`config.mk`:
```
export PLATFORM = ihp-sg13g2
export DESIGN_NAME = stopwatch_ctrl
export DESIGN_NICKNAME = d
export VERILOG_FILES = /design/src/rtl/stopwatch_pkg.sv /design/src/rtl/key_debounce.sv /design/src/rtl/stopwatch_ctrl.sv
export SDC_FILE = /design/constraint.sdc
export NUM_CORES = 1
export LEC_CHECK = 0
export ABC_AREA = 1
export BUFFER_PORTS_ARGS = -buffer_cell sg13g2_buf_2
export CAP_MARGIN = 25
export CORE_MARGIN = 20
export CORE_UTILIZATION = 42
export CTS_CLUSTER_DIAMETER = 80
export DETAILED_ROUTE_END_ITERATION = 12
export REMOVE_ABC_BUFFERS = 1
export SLEW_MARGIN = 10
export SYNTH_ARGS = -nofsm -noshare
export SYNTH_HDL_FRONTEND = slang
export SYNTH_SLANG_ARGS = --single-unit
```
`constraint.sdc`:
```
create_clock -name CLK -period 1.6 [get_ports CLK]
set_input_delay 0.16 -clock CLK [delete_from_list [all_inputs] [get_ports CLK]]
set_output_delay 0.16 -clock CLK [all_outputs]
set_load 0.01 [all_outputs]
```
`src/rtl/stopwatch_pkg.sv`:
```
// Shared definitions for the stopwatch controller: FSM encoding and debounce defaults.
package stopwatch_pkg;

    localparam int unsigned DEB_CYCLES_DEFAULT = 500000;
    localparam int unsigned CNT_W_DEFAULT      = 20;

    typedef enum logic [1:0] {
        ST_IDLE = 2'd0,
        ST_RUN  = 2'd1,
        ST_STOP = 2'd2,
        ST_FULL = 2'd3
    } sw_state_t;

endpackage

```
`src/rtl/key_debounce.sv`:
```
// Raw push-button conditioning: 2-flop synchronizer, stability-window debounce,
// one-cycle pulse on each debounced press (0->1 only).
module key_debounce
    import stopwatch_pkg::*;
#(
    parameter int unsigned DEB_CYCLES = DEB_CYCLES_DEFAULT,
    parameter int unsigned CNT_W      = CNT_W_DEFAULT
) (
    input  logic CLK,
    input  logic CLR_N,
    input  logic KEY_IN,
    output logic PRESS
);

    localparam logic [CNT_W-1:0] CNT_LAST = CNT_W'(DEB_CYCLES - 1);

    logic [1:0]       sync_q;
    logic             deb_q;
    logic             deb_prev_q;
    logic [CNT_W-1:0] cnt_q;

    // Level accepted only after DEB_CYCLES consecutive differing samples.
    always_ff @(posedge CLK or negedge CLR_N) begin
        if (!CLR_N) begin
            sync_q     <= 2'b00;
            deb_q      <= 1'b0;
            deb_prev_q <= 1'b0;
            cnt_q      <= '0;
            PRESS      <= 1'b0;
        end else begin
            sync_q     <= {sync_q[0], KEY_IN};
            deb_prev_q <= deb_q;
            PRESS      <= deb_q & ~deb_prev_q;
            if (sync_q[1] != deb_q) begin
                if (cnt_q == CNT_LAST) begin
                    deb_q <= sync_q[1];
                    cnt_q <= '0;
                end else begin
                    cnt_q <= cnt_q + CNT_W'(1);
                end
            end else begin
                cnt_q <= '0;
            end
        end
    end

endmodule

```
`src/rtl/stopwatch_ctrl.sv`:
```
// Stopwatch control FSM: debounced start/stop and reset keys drive PAUSE/CLR/RUN_LED.
// Optional lap-hold feature enabled by defining STOPWATCH_LAP_EN.
module stopwatch_ctrl
    import stopwatch_pkg::*;
#(
    parameter int unsigned DEB_CYCLES = DEB_CYCLES_DEFAULT,
    parameter int unsigned CNT_W      = CNT_W_DEFAULT
) (
    input  logic CLK,
    input  logic CLR_N,
    input  logic KEY_START,
    input  logic KEY_RESET,
    input  logic WARN,
`ifdef STOPWATCH_LAP_EN
    input  logic KEY_LAP,
    output logic LAP_HOLD,
`endif
    output logic PAUSE,
    output logic CLR,
    output logic RUN_LED
);

    sw_state_t state_q;
    sw_state_t state_d;
    logic      start_press;
    logic      reset_press;
    logic      pause_d;
    logic      clr_d;
    logic      run_led_d;

    key_debounce #(.DEB_CYCLES(DEB_CYCLES), .CNT_W(CNT_W)) u_start (
        .CLK    (CLK),
        .CLR_N  (CLR_N),
        .KEY_IN (KEY_START),
        .PRESS  (start_press)
    );

    key_debounce #(.DEB_CYCLES(DEB_CYCLES), .CNT_W(CNT_W)) u_reset (
        .CLK    (CLK),
        .CLR_N  (CLR_N),
        .KEY_IN (KEY_RESET),
        .PRESS  (reset_press)
    );

    // State and registered outputs; CLR held high through reset to clear the counter.
    always_ff @(posedge CLK or negedge CLR_N) begin
        if (!CLR_N) begin
            state_q <= ST_IDLE;
            PAUSE   <= 1'b1;
            CLR     <= 1'b1;
            RUN_LED <= 1'b0;
        end else begin
            state_q <= state_d;
            PAUSE   <= pause_d;
            CLR     <= clr_d;
            RUN_LED <= run_led_d;
        end
    end

    // Reset key dominates; in RUN a full-scale WARN outranks a start press.
    always_comb begin
        state_d = state_q;
        if (reset_press) begin
            state_d = ST_IDLE;
        end else begin
            case (state_q)
                ST_IDLE: if (start_press) state_d = ST_RUN;
                ST_RUN: begin
                    if (WARN)             state_d = ST_FULL;
                    else if (start_press) state_d = ST_STOP;
                end
                ST_STOP: if (start_press) state_d = ST_RUN;
                ST_FULL: state_d = ST_FULL;
                default: state_d = ST_IDLE;
            endcase
        end
    end

    // Outputs decoded from the next state so they land with the state change.
    always_comb begin
        pause_d   = 1'b1;
        clr_d     = 1'b0;
        run_led_d = 1'b0;
        pause_d   = (state_d != ST_RUN);
        run_led_d = (state_d == ST_RUN);
        clr_d     = reset_press;
    end

`ifdef STOPWATCH_LAP_EN
    logic lap_press;
    logic lap_hold_d;

    key_debounce #(.DEB_CYCLES(DEB_CYCLES), .CNT_W(CNT_W)) u_lap (
        .CLK    (CLK),
        .CLR_N  (CLR_N),
        .KEY_IN (KEY_LAP),
        .PRESS  (lap_press)
    );

    // Lap toggles only while staying in RUN; leaving to IDLE/STOP releases the display.
    always_comb begin
        lap_hold_d = LAP_HOLD;
        if (state_d == ST_IDLE || state_d == ST_STOP) begin
            lap_hold_d = 1'b0;
        end else if (lap_press && state_q == ST_RUN && state_d == ST_RUN) begin
            lap_hold_d = ~LAP_HOLD;
        end
    end

    always_ff @(posedge CLK or negedge CLR_N) begin
        if (!CLR_N) begin
            LAP_HOLD <= 1'b0;
        end else begin
            LAP_HOLD <= lap_hold_d;
        end
    end
`else
    // No lap path: the display always follows the counter.
`endif

endmodule
```
==> summary.txt, run 1 <==
Die
  • TAP cells: 0
  • I/O pin count: 8
  • Die W: 141 um
  • Initial Utilization: 45.1%
  • Die area: 0.0199 mm^2
  • Core Footprint: 0.00948 mm^2
  • Height of the die: 141 um
  • Row count: 25

Timing
  • Final Critical Period: 1550 ps
  • FMAX: 0.643 GHz
  • Pins over their fanout limit: 0
  • RSZ-0062 raised after global routing: yes
  • Final Hold Fails: 0
  • Final Cycle Share: 97.1%
  • Setup violators final: 0
  • Setup_tns: 0 ps
  • Worst-margin pin slew: 222 ps
  • Slew margin rel.: 91.1%
  • Slew Viols, Final: 0
  • Clock skew: 5.10 ps

Setup path
  • CP Capture Type: flip-flop
  • Crit path kind: reg2reg
  • Required time of the critical path: 1720 ps
  • Crit path top cell by count: nand2_2
  • Reg2reg setup slack: 50 ps
  • Critical Path, Cell by Cell: nand3_1 > nor2b_2 > nand2_2 > nor2b_2 > nand2_2 > nor3_2 > nand2_2 > nor2b_2 > nand2_2 > nor3_2 > buf_2 > nand2_2 > nor2b_1 > nor2_1 > nor2_1
  • Reg2reg end: u_reset.cnt_q[16]
  • Crit-path slowest cell: dfrbpq_2
  • RR Startpoint: u_reset.cnt_q[1]
  • Critical path's top delay family: simple AND/OR/NAND/NOR gates
  • Type of origin of the critical path: flip-flop
  • Arr. time, crit path: 1670 ps
  • CP max stage delay: 200 ps
  • Register-to-Register Path Depth: 15
  • Crit Path Max Fanout: 3
  • Worst Setup SP: u_reset.cnt_q[1]
  • Buffer and inverter count on the worst path: 1

Synth
  • Mapped Cells: 243
  • Netlist cell types: 22
  • Sequential-to-total area share from yosys stat: 63.0%
  • Yosys warns: 1
  • Post-synthesis register bit count: 55
  • Syn avg cell area: 17.6 um^2
  • Synthesized cell area: 0.00428 mm^2

Placement
  • Placed cells: 267
  • Port-buffer cells: 7
  • DP HPWL: 4.04 mm
  • GP Congestion: 0.471

Min path
  • Hold crit path type: in2async

Run status
  • Status: finished, final reports clean

Clock tree
  • Worst-case clock buffer depth: 2
  • CTS tree: built
  • Clock transition at path regs: 50 ps
  • Clk sinks: 55
  • Htree depth: 3
  • Insertion delay to the later sink of the worst-skew pair: 230 ps
  • CTS root buffer: buf_4
  • TritonCTS buffer count: 9

Detailed routing
  • Routed Metal2 length: 3.07 mm
  • DR vias: 1677
  • Drt initial violations: 117
  • DRT Pass-1 Iters: 4
  • Metal4 wire len: 46 um
  • Final WL: 5.66 mm
  • Metal3 WL: 2.55 mm
  • Drt wl/cell: 19.2 um
  • Final ANT Viol Nets: 0
  • Avg Vias per Cell: 5.68
  • Residual DRC: 0

Pwr
  • VDD IR max: 3.02 mV
  • Pwr Density: 499 mW/mm^2
  • Static Leakage: 0.313 uW

Global routing
  • GRT Overall Usage: 4.12%
  • Antenna violations before repair: 0
  • First-pass GRT wire length: 9.37 mm
  • Number of global-route vias before repair: 1732
  • Largest net degree at the start of global routing: 9
  • GR Overflow Total: 0

Layout
  • Layout Area Growth over Synthesis: 12.7%
  • Fraction of layout cells with a size suffix above 1: 17.3%
  • Layout Nets: 301
  • # diodes: 0
  • Fillers: 532
  • Fin cells: 295

Flow run
  • Total of max-cap violations: 0
[per-layer routing]
| metal | GRT usage, % | part of all wire (%) | vias up |
|---|---|---|---|
| Metal1 | - | - | 935 |
| Metal3 | 6.92 | 45 | 15 |
| Metal2 | 9.92 | 54 | 725 |
| Metal4 | 0 | 0.81 | 2 |
| Metal5 | 0 | 0.071 | - |
[worst max-delay path by stage]
| stage | to | cells after the start | slack [ps] |
|---|---|---|---|
| 2_1_floorplan | u_start.cnt_q[19] | 9 | 110 |
| 3_3_place_gp | u_reset.cnt_q[17] | 14 | 80 |
| 3_5_place_dp | u_reset.cnt_q[17] | 14 | 9 |
| 4_1_cts | u_reset.cnt_q[17] | 14 | 5 |
| 5_1_grt | u_reset.cnt_q[16] | 15 | -80 |
| 6_report | u_reset.cnt_q[16] | 15 | 50 |
[worst reg2reg max path, stage delays in order (launching register included)]
cell and delay, ps:
dfrbpq_2 200, nand3_1 110, nor2b_2 90, nand2_2 70, nor2b_2 70, nand2_2 80, nor3_2 120, nand2_2 70
nor2b_2 60, nand2_2 70, nor3_2 110, buf_2 110, nand2_2 80, nor2b_1 100, nor2_1 50, nor2_1 50
[cell usage in the layout, fill, tap and decap left out, types with 3 or more instances in the layout]
cell type and count:
buf_1 32, buf_2 9, buf_4 9, dfrbpq_1 50, dfrbpq_2 5, inv_1 36, nand2_1 16, nand2_2 7
nand2b_1 3, nand3_1 4, nand4_1 6, nor2_1 43, nor2_2 5, nor2b_1 3, nor2b_2 5, nor3_1 32
nor3_2 7, nor4_1 5, xor2_1 3
[registers in the layout, indices dropped and copies added, names as in the netlist]
register / count
u_reset.cnt_q: 20
u_reset.deb_q: 1
u_start.deb_prev_q: 1
u_reset.sync_q: 2
PAUSE: 1
CLR: 1
u_start.deb_q: 1
u_start.PRESS: 1
state_q: 2
u_start.sync_q: 2
RUN_LED: 1
u_start.cnt_q: 20
u_reset.deb_prev_q: 1
u_reset.PRESS: 1
[synthesized netlist by cell type]
library cell / n / area (um^2)
nor2b_2: 5 / 63.5
nor3_2: 6 / 98.0
buf_1: 2 / 14.5
xor2_1: 3 / 43.5
nor2b_1: 3 / 27.2
nand3_1: 4 / 36.3
dfrbpq_1: 55 / 2690
nand4_1: 6 / 65.3
nor3_1: 33 / 299
nand2_1: 19 / 138
nor2_2: 1 / 10.9
nor4_1: 5 / 54.4
a21oi_1: 2 / 18.1
nor2_1: 47 / 341
nand2b_1: 3 / 27.2
inv_1: 37 / 201
and2_1: 2 / 18.1
a22oi_1: 1 / 10.8
o21ai_1: 1 / 9.07
and3_1: 2 / 25.4
nand2_2: 4 / 43.5
mux2_1: 2 / 36.3
[cells by family (layout without fill, tap and decap cells)]
kind of cell | after synthesis | after routing | synth area share [%]
simple gates | 140 | 140 | 29.2
flops | 55 | 55 | 63.0
buf+inv | 39 | 91 | 5.05
compound gates | 4 | 4 | 0.890
xor+xnor | 3 | 3 | 1.02
mux | 2 | 2 | 0.849
[what timing repair did]
action | in CTS | in global routing
resized for setup | 0 | 17
endpoints found under the hold margin | 0 | 2
hold buffers | 0 | 2
endpoints found under the setup margin | 1 | 12
pin swaps | 1 | 7
setup buffers | 3 | 13
[power breakdown]
group,switching [uW],internal (uW)
logic,37.0,18.7
registers,5.67,1860
clock network,276,209
total,318,2090
[stage by stage]
step | hold slack (ps) | worst slack [ps] | utilization (%) | cell area [um^2] | power [uW]
floorplan | 184 | 108 | - | 4260 | 1910
global placement | 185 | 81.3 | 47.1 | 4460 | 1940
detailed placement | 186 | 8.53 | 47.1 | 4460 | 1940
CTS | 2.29 | 5.06 | 48.7 | 4620 | 2410
global route | 135 | -80.4 | 50.8 | 4820 | 2470
finish | 147 | 45.8 | 50.8 | 4820 | 2410
[cell type report]
cell class | count | area, um^2 | share of cell area [%]
timing repair buffer | 44 | 370 | 7.68
clock buffer | 9 | 131 | 2.71
inverter | 37 | 205 | 4.25
multi-input combinational | 149 | 1400 | 29.1
sequential | 55 | 2700 | 56.1
clock inverter | 1 | 5.44 | 0.113
(Power assumes the default switching activity.)
==> inputs of run 2 (changes only) <==
- PLACE_DENSITY_LB_ADDON: default -> 0.25
- SKIP_CTS_REPAIR_TIMING: default -> 1
==> summary.txt, run 2 (synthesis gave the netlist of run 1 again) <==
Detailed routing
  • Drt initial violations: 95 (-19%)
  • DRT Pass-1 Iters: 4 (unchanged)
  • Residual DRC: 0 (unchanged)
  • DR vias: 1608 (-4.1%)
  • Drt wl/cell: 17.8 um (-7.2%)
  • Final ANT Viol Nets: 0 (unchanged)
  • Avg Vias per Cell: 5.56 (-2.1%)
  • Final WL: 5.15 mm (-9.1%)

Setup path
  • Critical Path, Cell by Cell: nand3_1 > nor2b_2 > nand2_2 > nor2b_2 > nand2_2 > nor3_2 > nand2_2 > nor2b_2 > nand2_2 > nor3_2 > nand3_1 > nand2_1 > nand2_1 > nor2_1
  • Crit path top cell by count: nand2_2
  • Crit Path Max Fanout: 5 (+2)
  • Arr. time, crit path: 1700 ps (+30 ps)
  • Reg2reg end: u_reset.cnt_q[19]
  • Worst Setup SP: u_reset.cnt_q[1]
  • CP max stage delay: 200 ps (about the same)
  • Crit path kind: reg2reg
  • Critical path capture point: u_reset.cnt_q[19]
  • Type of origin of the critical path: flip-flop
  • Crit-path slowest cell: dfrbpq_2
  • CP Capture Type: flip-flop
  • Required time of the critical path: 1710 ps (about the same)
  • Reg2reg setup slack: 10 ps (-30 ps)
  • Register-to-Register Path Depth: 14 (-1)
  • RR Startpoint: u_reset.cnt_q[1]

Global routing
  • GRT Overall Usage: 3.87% (-0.25 points)
  • Antenna violations before repair: 0 (unchanged)
  • Number of global-route vias before repair: 1581 (-8.7%)
  • GR Overflow Total: 0 (unchanged)
  • First-pass GRT wire length: 8.69 mm (-7.3%)
  • Largest net degree at the start of global routing: 9 (unchanged)

Pwr
  • Internal power: 2090 uW (about the same)
  • Combinational power share: 2.2% (about the same)
  • Pwr Density: 505 mW/mm^2 (+1.1%)
  • Static Leakage: 0.316 uW (+0.87%)
  • Clock share of power: 20.1% (about the same)
  • VDD IR max: 3.26 mV (+8.0%)
  • Sw frac: 13.1% (-0.12 points)
  • Sequential power share: 77.7% (+0.2 points)
  • Sw power: 315 uW (-1.1%)

Die
  • Core Footprint: 0.00948 mm^2 (unchanged)
  • TAP cells: 0 (unchanged)
  • Height of the die: 141 um (unchanged)
  • Row count: 25 (unchanged)
  • Initial Utilization: 45.1% (unchanged)
  • Die W: 141 um (unchanged)
  • I/O pin count: 8 (unchanged)
  • Die area: 0.0199 mm^2 (unchanged)

Clock tree
  • Worst-case clock buffer depth: 2 (unchanged)
  • CTS root buffer: buf_4
  • TritonCTS buffer count: 9 (unchanged)
  • CTS tree: built
  • Insertion delay to the later sink of the worst-skew pair: 230 ps (about the same)
  • Clock transition at path regs: 50 ps (about the same)
  • Htree depth: 3 (unchanged)
  • Clk sinks: 55 (unchanged)

Layout
  • Commonest non-fill, non-tap cell in the layout: dfrbpq_1
  • Fraction of layout cells with a size suffix above 1: 15.6% (-1.7 points)
  • Final Cell Area: 0.00475 mm^2 (-1.4%)
  • Fillers: 537 (+0.94%)
  • # diodes: 0 (unchanged)
  • Layout Nets: 295 (-2.0%)
  • Most frequent cells in the layout: dfrbpq_1 (51), nor2_1 (45), inv_1 (36), nor3_1 (33), buf_1 (28)
  • Final Util: 50.1% (-0.69 points)
  • Registers with the most flip-flops: u_reset.cnt_q x20, u_start.cnt_q x20
  • Layout Area Growth over Synthesis: 11.2%

Timing
  • Final Hold Fails: 0 (unchanged)
  • FMAX: 0.630 GHz (-2.0%)
  • Pins over their fanout limit: 0 (unchanged)
  • Setup violators final: 0 (unchanged)
  • Final Critical Period: 1590 ps (+32.1 ps)
  • Setup_tns: 0 ps (unchanged)
  • Slew margin rel.: 90.9% (-0.27 points)
  • Final Cycle Share: 99.1% (+2.0 points)
  • Slew Viols, Final: 0 (unchanged)
  • RSZ-0062 raised after global routing: yes
  • Clock skew: 7.31 ps (+2.20 ps)
  • Fin worst setup slack: 13.7 ps (-32.1 ps)
  • Worst-margin pin slew: 229 ps (+6.67 ps)

Placement
  • Port-buffer cells: 7 (unchanged)
  • Worst slack at placement: -9.08 ps (-17.6 ps)
  • GP Congestion: 0.477 (+1.3%)
  • DP HPWL: 3.77 mm (-6.7%)
  • Placed Instance Area: 0.00445 mm^2 (-0.33%)

Run status
  • Status: finished, final reports clean

Min path
  • Hold crit path type: in2async

Flow run
  • Total of max-cap violations: 0 (unchanged)
run 2: cell count changes in the layout (fill, tap and decap cells not counted), sizes merged:
cell,delta
buf,-6
run 2: metrics by stage:
step                cells  hold WS (ps)  total power (uW)
global placement      265           185              1940
detailed placement    265           184              1940
finish                289           140              2400
global route          289           122              2470
floorplan             241           184              1910
CTS                   275          1.08              2410
run 2: power by group through the flow:
stage / registers (uW) / clock network, uW / logic, uW
after CTS: 1860 / 504 / 48.9
final: 1870 / 483 / 52.1
after floorplan: 1890 / 0 / 17.1
after global routing: 1860 / 548 / 59.7
after global placement: 1890 / 0 / 48.9
after detailed placement: 1890 / 0 / 48.3
run 2: how the worst min path moves through the flow:
stage	start	end	slack [ps]
floorplan	u_reset.sync_q[0]	u_reset.sync_q[1]	180
global placement	u_start.sync_q[0]	u_start.sync_q[1]	190
detailed placement	u_reset.sync_q[0]	u_reset.sync_q[1]	180
CTS	KEY_RESET	u_reset.sync_q[0]	1
global route	CLR_N	u_reset.cnt_q[10]	120
finish	CLR_N	u_reset.cnt_q[11]	140
run 2: layer usage:
metal	track usage, %	routed length (um)	vias up	share of wire (%)
Metal1	-	-	914	-
Metal2	9.40	2730	681	53
Metal3	6.44	2350	13	46
Metal4	0	57	0	1.1
Metal5	0	0	-	0
run 2: critical path, delay by kind of cell, from the launching register on:
family / cells / cell delay (ps)
simple gates: 14 / 1270
flops: 1 / 200
run 2: area by class of cell:
cell class,count,area [um^2],area share (%)
Clock inverter,1,5.44,0.115
Multi-Input combinational cell,149,1390,29.2
Timing Repair Buffer,38,323,6.79
Sequential cell,55,2700,56.8
Inverter,37,205,4.31
Clock buffer,9,131,2.75
==> inputs of run 3 (changes only) <==
- ABC_AREA: 1 -> default
==> summary.txt, run 3 <==
Setup path
  • Crit path top cell by count: nor4_1
  • CP max stage delay: 320 ps (+120 ps)
  • CP Capture Type: flip-flop
  • Type of origin of the critical path: flip-flop
  • Arr. time, crit path: 1390 ps (-310 ps)
  • Crit Path Max Fanout: 6 (+1)
  • Critical Path, Cell by Cell: nand4_1 > nor4_1 > mux2_1 > nor4_1
  • Crit-path slowest cell: nor4_1
  • Required time of the critical path: 1700 ps (about the same)
  • Crit path kind: reg2reg

Die
  • Die W: 145 um (+2.8%)
  • Initial Utilization: 43.2% (-1.9 points)
  • Row count: 27 (+8.0%)
  • Die area: 0.0210 mm^2 (+5.6%)
  • Core Footprint: 0.0107 mm^2 (+13%)
  • Height of the die: 145 um (+2.8%)
  • I/O pin count: 8 (unchanged)
  • TAP cells: 0 (unchanged)

Pwr
  • Combinational power share: 2.2% (about the same)
  • Sequential power share: 77.7% (about the same)
  • Internal power: 2080 uW (-0.12%)
  • Sw power: 319 uW (+1.3%)
  • Sw frac: 13.3% (+0.16 points)
  • Static Leakage: 0.373 uW (+18%)
  • VDD IR max: 4.99 mV (+53%)
  • Clock share of power: 20.1% (about the same)
  • Pwr Density: 486 mW/mm^2 (-3.7%)

Global routing
  • Number of global-route vias before repair: 1780 (+13%)
  • Antenna violations before repair: 0 (unchanged)
  • First-pass GRT wire length: 10.3 mm (+18%)
  • GR Overflow Total: 0 (unchanged)
  • GRT Overall Usage: 4.24% (+0.37 points)
  • Largest net degree at the start of global routing: 9 (unchanged)

Synth
  • Top FF cell, synth: dfrbpq_1
  • Top cells by instance count after synthesis: dfrbpq_1 (55), nor2_1 (39), xnor2_1 (25), inv_1 (15), nor3_1 (14)
  • Mapped Cells: 247 (+1.6%)
  • Share of the synthesized area in the top cell type: 58.4% (-4.6 points)
  • Post-synthesis register bit count: 55 (unchanged)
  • Synthesized cell area: 0.00461 mm^2 (+7.9%)
  • Most frequent cell after synthesis: dfrbpq_1
  • Yosys warns: 1 (unchanged)
  • Sequential-to-total area share from yosys stat: 58.4% (-4.6 points)
  • Yosys top cell by area: dfrbpq_1
  • Netlist cell types: 24 (+9.1%)
  • Syn avg cell area: 18.7 um^2 (+6.1%)
  • Top cells by area, synth: dfrbpq_1 (58%), xnor2_1 (7.9%), nor2_1 (6.1%)

Detailed routing
  • Residual DRC: 0 (unchanged)
  • Avg Vias per Cell: 6.34 (+14%)
  • Drt wl/cell: 21.4 um (+20%)
  • Final WL: 5.97 mm (+16%)
  • Drt initial violations: 137 (+44%)
  • DRT Pass-1 Iters: 4 (unchanged)
  • DR vias: 1770 (+10%)
  • Final ANT Viol Nets: 0 (unchanged)

Placement
  • GP Congestion: 0.490 (+2.7%)
  • Port-buffer cells: 7 (unchanged)
  • DP HPWL: 4.29 mm (+14%)

Run status
  • Status: finished, final reports clean

Timing
  • Final Critical Period: 1290 ps (-294 ps)
  • Slew margin rel.: 83.9% (-6.9 points)
  • Setup violators final: 0 (unchanged)
  • Setup_tns: 0 ps (unchanged)
  • Clock skew: 8.93 ps (+1.62 ps)
  • Final Hold Fails: 0 (unchanged)
  • FMAX: 0.774 GHz (+23%)
  • Worst-margin pin slew: 403 ps (+174 ps)
  • RSZ-0062 raised after global routing: no
  • Slew Viols, Final: 0 (unchanged)
  • Final Cycle Share: 80.7% (-18 points)
  • Pins over their fanout limit: 0 (unchanged)

Layout
  • Final Util: 46.3% (-3.9 points)
  • # diodes: 0 (unchanged)
  • Registers with the most flip-flops: u_reset.cnt_q x20, u_start.cnt_q x20
  • Layout Area Growth over Synthesis: 7.08%
  • Most frequent cells in the layout: dfrbpq_1 (55), nor2_1 (39), xnor2_1 (25), buf_1 (20), inv_1 (16)
  • Commonest non-fill, non-tap cell in the layout: dfrbpq_1
  • Fraction of layout cells with a size suffix above 1: 6.81% (-8.8 points)
  • Layout Nets: 285 (-3.4%)

Clock tree
  • TritonCTS buffer count: 9 (unchanged)
  • Clock transition at path regs: 50 ps (about the same)
  • Htree depth: 3 (unchanged)
  • Insertion delay to the later sink of the worst-skew pair: 240 ps (about the same)
  • Clk sinks: 55 (unchanged)
  • Worst-case clock buffer depth: 2 (unchanged)
  • CTS root buffer: buf_4
  • CTS tree: built

Min path
  • Hold crit path type: in2async

Flow run
  • Total of max-cap violations: 0 (unchanged)
==> run 3: cell types whose count changed after synthesis, moves of 6 or more <==
cell     change
nand4_1      +6
nor3_2       -6
nor4_1       +8
nor2_1       -8
a21oi_1      +6
nor3_1      -19
xnor2_1     +25
nand2_1      -9
nand3_1      +6
inv_1       -22
==> run 3: metrics by stage <==
stage / worst slack (ps) / std cells / instance area, um^2 / power, uW / hold slack (ps)
after floorplan: 287 / 240 / 4560 / 1910 / 184
after global placement: 349 / 267 / 4770 / 1940 / 184
after detailed placement: 283 / 267 / 4770 / 1940 / 185
after CTS: 299 / 277 / 4910 / 2420 / -4.97
after global routing: 189 / 279 / 4940 / 2480 / 159
final: 308 / 279 / 4940 / 2400 / 168
==> run 3: cell families after synthesis <==
logic type | after synthesis | synth area share (%)
simple gates | 118 | 23.6
buf+inv | 22 | 2.87
flops | 55 | 58.4
mux | 5 | 1.97
compound gates | 14 | 2.83
xor+xnor | 33 | 10.4
==> run 3: metal layers <==
layer	global-route usage (%)	share of wire [%]	routed length (um)	vias up
Metal3	6.88	47	2780	26
Metal2	10.5	51	3020	790
Metal1	-	-	-	954
Metal5	0	0	0	-
Metal4	0	2.7	164	0
==> run 3: final cells by class <==
type | count | area [um^2]
repair buffers | 29 | 241
inverters | 15 | 81.6
clock inverters | 1 | 5.44
multi-input cells | 170 | 1790
clock buffers | 9 | 131
flip-flops and latches | 55 | 2690
fillers | 644 | 5740
==> run 3: worst max-delay path: cells and delay by family, from the launching register on <==
kind	cells	cell delay [ps]
mux	1	220
simple gates	3	690
flops	1	240
==> run 3: final timing paths <==
kind | from | endpoint | slack (ps) | depth (start not counted)
min in group CLK | WARN | state_q[1] | 170 | 3
max in group asynchronous | CLR_N | u_reset.cnt_q[0] | 920 | 3
max | u_reset.cnt_q[0] | u_reset.cnt_q[18] | 310 | 4
min reg2reg | u_start.sync_q[0] | u_start.sync_q[1] | 200 | 0
max reg2reg | u_reset.cnt_q[0] | u_reset.cnt_q[18] | 310 | 4
min | CLR_N | u_reset.cnt_q[13] | 170 | 1
==> run 3: power groups by stage <==
stage          Combinational, uW  Clock [uW]  Sequential, uW
2_1_floorplan               18.3           0            1890
3_3_place_gp                50.6           0            1890
3_5_place_dp                50.3           0            1890
4_1_cts                     51.0         509            1860
5_1_grt                     60.3         554            1860
6_report                    52.4         484            1870
